### config.mk
export PLATFORM = ihp-sg13g2
export DESIGN_NAME = button_sync_debounce
export DESIGN_NICKNAME = d
export VERILOG_FILES = /design/src/rtl/button_sync_debounce.sv
export SDC_FILE = /design/constraint.sdc
export NUM_CORES = 1
export LEC_CHECK = 0
export BUFFER_PORTS_ARGS = -buffer_cell sg13g2_buf_2
export CAP_MARGIN = 20
export CORE_MARGIN = 20
export CORE_UTILIZATION = 58
export CTS_CLUSTER_SIZE = 5
export DETAILED_ROUTE_END_ITERATION = 10
export PLACE_DENSITY = 0.83
export SYNTH_ARGS = -nofsm -noshare
export SYNTH_HDL_FRONTEND = slang
export SYNTH_SLANG_ARGS = --single-unit
### constraint.sdc
create_clock -name clock -period 1.8 [get_ports clock]
set_input_delay 0.18 -clock clock [delete_from_list [all_inputs] [get_ports clock]]
set_output_delay 0.18 -clock clock [all_outputs]
set_load 0.01 [all_outputs]
### src/rtl/button_sync_debounce.sv
`default_nettype none
// ============================================================================
//  Module      : button_sync_debounce
//  Description : Reset synchronizer plus a bank of independent push-button
//                channels. Each channel synchronizes an inverting, asynchronous
//                button input, debounces it with a four-state FSM and emits a
//                debounced level together with one-cycle press, release and
//                (optionally) long-press event flags.
//  Optional    : define BUTTON_SYNC_DEBOUNCE_LONG_PRESS_EN to build the
//                per-channel hold counter and long-press event. Without it,
//                button_long_pressed is tied to 0.
//  Ports       :
//    clock               in   source clock
//    reset_n             in   asynchronous active-low reset
//    button_n            in   [NUM_BUTTONS] raw buttons, 0 = pressed
//    reset_s2_n          out  synchronized reset (async assert, 2-edge release)
//    button_state        out  [NUM_BUTTONS] debounced level, 1 = pressed
//    button_pressed      out  [NUM_BUTTONS] one-cycle press events
//    button_released     out  [NUM_BUTTONS] one-cycle release events
//    button_long_pressed out  [NUM_BUTTONS] one-cycle long-press events
//  Revision    : 1.0  initial release
// ============================================================================
module button_sync_debounce #(
    parameter int NUM_BUTTONS       = 1,
    parameter int SYNC_STAGES       = 2,
    parameter int DEBOUNCE_CYCLES   = 500000,
    parameter int LONG_PRESS_CYCLES = 50000000
) (
    input  logic                   clock,
    input  logic                   reset_n,
    input  logic [NUM_BUTTONS-1:0] button_n,
    output logic                   reset_s2_n,
    output logic [NUM_BUTTONS-1:0] button_state,
    output logic [NUM_BUTTONS-1:0] button_pressed,
    output logic [NUM_BUTTONS-1:0] button_released,
    output logic [NUM_BUTTONS-1:0] button_long_pressed
);

    typedef enum logic [1:0] {
        ST_IDLE         = 2'd0,
        ST_PRESS_WAIT   = 2'd1,
        ST_PRESSED      = 2'd2,
        ST_RELEASE_WAIT = 2'd3
    } state_t;

    // The debounce counter only ever needs to hold DEBOUNCE_CYCLES-1.
    localparam int c_cnt_w = (DEBOUNCE_CYCLES > 1) ? $clog2(DEBOUNCE_CYCLES) : 1;
    localparam logic [c_cnt_w-1:0] c_cnt_max = c_cnt_w'(DEBOUNCE_CYCLES - 1);

`ifdef BUTTON_SYNC_DEBOUNCE_LONG_PRESS_EN
    localparam int c_hold_w = $clog2(LONG_PRESS_CYCLES + 1);
    localparam logic [c_hold_w-1:0] c_hold_max = c_hold_w'(LONG_PRESS_CYCLES);
    localparam logic [c_hold_w-1:0] c_hold_pre = c_hold_w'(LONG_PRESS_CYCLES - 1);
`else
    logic w_unused_long;
    assign w_unused_long = (LONG_PRESS_CYCLES > DEBOUNCE_CYCLES);
`endif

    // ------------------------------------------------------------------------
    // Reset synchronizer: asserts with reset_n, releases on the second edge.
    // ------------------------------------------------------------------------
    logic [1:0] r_rst_sync;

    always_ff @(posedge clock or negedge reset_n) begin
        if (!reset_n) begin
            r_rst_sync <= 2'b00;
        end else begin
            r_rst_sync <= {r_rst_sync[0], 1'b1};
        end
    end

    assign reset_s2_n = r_rst_sync[1];

    // ------------------------------------------------------------------------
    // Per-channel synchronizer, debounce FSM and event generation.
    // ------------------------------------------------------------------------
    for (genvar i = 0; i < NUM_BUTTONS; i++) begin : g_ch
        logic [SYNC_STAGES-1:0] r_sync;
        logic                   w_s;
        state_t                 r_state;
        state_t                 w_state_nxt;
        logic [c_cnt_w-1:0]     r_cnt;
        logic [c_cnt_w-1:0]     w_cnt_nxt;
        logic                   r_pressed;
        logic                   r_released;
        logic                   w_press_evt;
        logic                   w_release_evt;

        // Reset value 1 matches a released (inverting) button, so a button
        // held through reset is seen as a fresh press afterwards.
        always_ff @(posedge clock or negedge reset_s2_n) begin
            if (!reset_s2_n) begin
                r_sync <= '1;
            end else begin
                r_sync <= {r_sync[SYNC_STAGES-2:0], button_n[i]};
            end
        end

        assign w_s = r_sync[SYNC_STAGES-1];

        always_comb begin
            w_state_nxt = r_state;
            w_cnt_nxt   = r_cnt;
            case (r_state)
                ST_IDLE: begin
                    if (!w_s) begin
                        w_state_nxt = ST_PRESS_WAIT;
                        w_cnt_nxt   = '0;
                    end
                end
                ST_PRESS_WAIT: begin
                    if (w_s) begin
                        w_state_nxt = ST_IDLE;
                        w_cnt_nxt   = '0;
                    end else if (r_cnt == c_cnt_max) begin
                        w_state_nxt = ST_PRESSED;
                        w_cnt_nxt   = '0;
                    end else begin
                        w_cnt_nxt = r_cnt + 1'b1;
                    end
                end
                ST_PRESSED: begin
                    if (w_s) begin
                        w_state_nxt = ST_RELEASE_WAIT;
                        w_cnt_nxt   = '0;
                    end
                end
                ST_RELEASE_WAIT: begin
                    if (!w_s) begin
                        w_state_nxt = ST_PRESSED;
                        w_cnt_nxt   = '0;
                    end else if (r_cnt == c_cnt_max) begin
                        w_state_nxt = ST_IDLE;
                        w_cnt_nxt   = '0;
                    end else begin
                        w_cnt_nxt = r_cnt + 1'b1;
                    end
                end
                default: begin
                    w_state_nxt = ST_IDLE;
                    w_cnt_nxt   = '0;
                end
            endcase
        end

        // Events are registered so they coincide with the first cycle the
        // debounced level shows its new value.
        assign w_press_evt   = (r_state == ST_PRESS_WAIT)   && (w_state_nxt == ST_PRESSED);
        assign w_release_evt = (r_state == ST_RELEASE_WAIT) && (w_state_nxt == ST_IDLE);

        always_ff @(posedge clock or negedge reset_s2_n) begin
            if (!reset_s2_n) begin
                r_state    <= ST_IDLE;
                r_cnt      <= '0;
                r_pressed  <= 1'b0;
                r_released <= 1'b0;
            end else begin
                r_state    <= w_state_nxt;
                r_cnt      <= w_cnt_nxt;
                r_pressed  <= w_press_evt;
                r_released <= w_release_evt;
            end
        end

        assign button_state[i]    = (r_state == ST_PRESSED) || (r_state == ST_RELEASE_WAIT);
        assign button_pressed[i]  = r_pressed;
        assign button_released[i] = r_released;

`ifdef BUTTON_SYNC_DEBOUNCE_LONG_PRESS_EN
        logic [c_hold_w-1:0] r_hold;
        logic                r_long;
        logic                w_held;

        assign w_held = (r_state == ST_PRESSED) || (r_state == ST_RELEASE_WAIT);

        // The hold count saturates at the threshold, so the pulse can fire
        // only once per press; a press ending on the same edge gets no pulse.
        always_ff @(posedge clock or negedge reset_s2_n) begin
            if (!reset_s2_n) begin
                r_hold <= '0;
                r_long <= 1'b0;
            end else begin
                r_long <= w_held && (w_state_nxt != ST_IDLE) && (r_hold == c_hold_pre);
                if (w_state_nxt == ST_IDLE) begin
                    r_hold <= '0;
                end else if (w_held && (r_hold != c_hold_max)) begin
                    r_hold <= r_hold + 1'b1;
                end
            end
        end

        assign button_long_pressed[i] = r_long;
`else
        assign button_long_pressed[i] = 1'b0;
`endif
    end

endmodule
`default_nettype wire

==> results.json <==
{
  "outcome": "finished clean",
  "drc": 0,
  "gp_congestion": 0.469,
  "critPathLaunchType": "flip-flop",
  "r2r_end": "g_ch[0].r_cnt[13]",
  "synth_comb_area_leader": "simple AND/OR/NAND/NOR gates",
  "syn-cell-area_sq_mm": 0.00233,
  "hp-start": "button_n",
  "hold_viol": 0,
  "top_usage_layer": "Metal2",
  "num_vias": 1020,
  "core-area_sq_mm": 0.00380,
  "relSlewSlack": 0.864,
  "min_to": "g_ch[0].r_sync[0]",
  "cts_buffers": 5,
  "die-width_um": 103,
  "globalRouteOverflowTotal": 0,
  "rows": 16,
  "crit_path_end_kind": "flip-flop",
  "slew_violations": 0,
  "root_buffer": "buf_2",
  "syn_inst": 132,
  "grt_max_degree": 9,
  "setup_slack_ns": 0.259,
  "cts_setup_buffers": 0,
  "ant_nets": 0,
  "hold_path_class": "input pin to flip-flop",
  "arrival_ns": 1.62,
  "worstSetupPathType": "flip-flop to flip-flop",
  "reg2reg_depth": 5,
  "syn_nets": 135,
  "fin_skew_ns": 0.00369,
  "pwr-share-comb": 0.030,
  "drv_fanout": 0,
  "ios": 8,
  "finalWirelength_um": 3430,
  "grt_first_pass_wirelength_um": 5550,
  "p_int_mw": 0.875,
  "worst_pin_slew_ns": 0.340,
  "ys_seq_area_frac": 0.567,
  "worst-r2r-setup-slack_ns": 0.26,
  "start_util": 0.614,
  "first_pass_iters": 4,
  "synth_xor_area_frac": 0.0747,
  "hold_path_depth": 2,
  "num_antenna_cells": 0,
  "critPathRequiredTime_ns": 1.88,
  "critPathMaxFanout": 7,
  "final_common_cell": "dfrbpq_1",
  "syn2layout_area_growth_pct": 6.07,
  "rsz0062_at_grt": "false",
  "p_switching_mw": 0.140,
  "cts_resized": 0,
  "final_cell_mix": "dfrbpq_1, o21ai_1, nor2_1",
  "hpwl_um": 2550,
  "drt_iter0_markers": 53,
  "dieHeight_um": 103,
  "layout_min_cycle_time_ns": 1.54,
  "synthMuxAreaShare": 0,
  "wire_per_inst_um": 23.0,
  "clkTransAtPathRegs_ns": 0.07,
  "grt_util_metal4": 0,
  "yosysUniqueCellTypes": 25,
  "fmaxAchievable_mhz": 649,
  "grt_pass1_vias": 947,
  "pwr-share-seq": 0.803,
  "drive_gt1_frac": 0.0940,
  "power_density_mw_per_mm2": 410,
  "tritoncts": "built",
  "gr-usage-metal3": 0.0669,
  "nets": 153,
  "synth_simple_gate_area_frac": 0.225,
  "portBuffers": 6,
  "clk_path_buf_depth": 2,
  "r2r_start": "g_ch[0].r_cnt[1]",
  "synth_compound_area_frac": 0.102,
  "grt_antenna_before_repair": 0,
  "cap_violations": 0,
  "synth-seq-cells": 27,
  "use_metal2": 0.128,
  "grt_usage": 0.0466,
  "pre_cts_ws_ns": 0.292,
  "power_frac_clock": 0.167,
  "tns_ns": 0,
  "yosysWarnings": 1,
  "leakage_nw": 92.9,
  "clk_latency_ns": 0.21,
  "clock_sinks": 27,
  "tap_cells": 0,
  "power.share.switching": 0.138,
  "die_area_sq_mm": 0.0107,
  "cts_hold_buf": 0,
  "via_per_inst": 6.85,
  "avgSynthCellArea_sq_um": 17.7,
  "peakVddDrop_uv": 2170,
  "fin_crit_sh": 0.856,
  "htreeDepth": 2,
  "setup_viol": 0
}
[worst max-delay path, cell delays in order (launching register included)]
cell	delay [ns]
dfrbpq_1	0.26
nand4_1	0.32
nor4_2	0.18
nand4_1	0.30
o21ai_1	0.26
nor2_1	0.11
[power by group through the flow]
stage                     clock network, mW  logic (mW)  registers (mW)
after detailed placement                  0      0.0306           0.831
after floorplan                           0      0.0162           0.834
after CTS                             0.172      0.0305           0.815
after global routing                  0.192      0.0339           0.814
final                                 0.170      0.0307           0.815
after global placement                    0      0.0292           0.830
[flip-flops by register name (all words and copies together), names as in the netlist]
register / count
button_pressed: 1
button_released: 1
g_ch.r_cnt: 19
g_ch.r_state: 2
g_ch.r_sync: 2
r_rst_sync: 2
[cell type report]
| cell class | count | area [sq um] |
|---|---|---|
| flip-flops and latches | 27 | 1320 |
| repair buffers | 14 | 112 |
| inverters | 7 | 38.1 |
| tie cells | 2 | 14.5 |
| clock inverters | 1 | 5.44 |
| multi-input cells | 93 | 936 |
| fillers | 188 | 1330 |
| clock buffers | 5 | 45.4 |
[layer usage]
metal | wire length, um | share of wire
Metal2 | 1860 | 0.54
Metal3 | 1450 | 0.42
Metal4 | 117 | 0.034
Metal5 | 0 | 0
[cell families (layout without fill, tap and decap cells)]
group                  Yosys count  count (layout)
XOR/XNOR                        12              12
AND/OR/NAND/NOR                 56              56
flip-flops                      27              27
other                            2               2
buffers and inverters           10              27
AO/OA/AOI/OAI                   25              25
[worst max path at each step]
stage	startpoint	end	slack, ns	depth (start not counted)
6_report	g_ch[0].r_cnt[1]	g_ch[0].r_cnt[13]	0.26	5
5_1_grt	g_ch[0].r_cnt[0]	g_ch[0].r_cnt[13]	0.11	5
4_1_cts	g_ch[0].r_cnt[2]	g_ch[0].r_cnt[13]	0.26	5
3_5_place_dp	g_ch[0].r_cnt[0]	g_ch[0].r_cnt[16]	0.29	5
3_3_place_gp	g_ch[0].r_cnt[1]	g_ch[0].r_cnt[17]	0.37	5
2_1_floorplan	g_ch[0].r_cnt[2]	g_ch[0].r_cnt[13]	0.55	5
[Yosys cell counts, drive strengths merged]
cell	instances	area share
nand2	10	0.031
nand3	7	0.027
and2	3	0.012
xor2	8	0.050
a21o	3	0.016
nor2	13	0.042
nor2b	1	0.0039
xnor2	4	0.025
and4	1	0.0062
nand4	9	0.042
buf	3	0.0093
nand3b	1	0.0054
nand2b	1	0.0039
nor4	4	0.023
tiehi	1	0.0031
dfrbpq	27	0.57
nor3	5	0.023
inv	7	0.016
a21oi	5	0.019
o21ai	17	0.066
and3	1	0.0054
tielo	1	0.0031
[per-stage QoR]
step | power [mW] | utilization | std cells | area (sq um) | hold slack, ns
floorplan | 0.850 | - | 132 | 2330 | 0.184
global placement | 0.860 | 0.637 | 143 | 2420 | 0.185
detailed placement | 0.862 | 0.637 | 143 | 2420 | 0.189
CTS | 1.02 | 0.651 | 149 | 2470 | 0.0723
global route | 1.04 | 0.651 | 149 | 2470 | 0.0548
finish | 1.02 | 0.651 | 149 | 2470 | 0.0710
No activity file was read; power rests on OpenSTA's default activity.
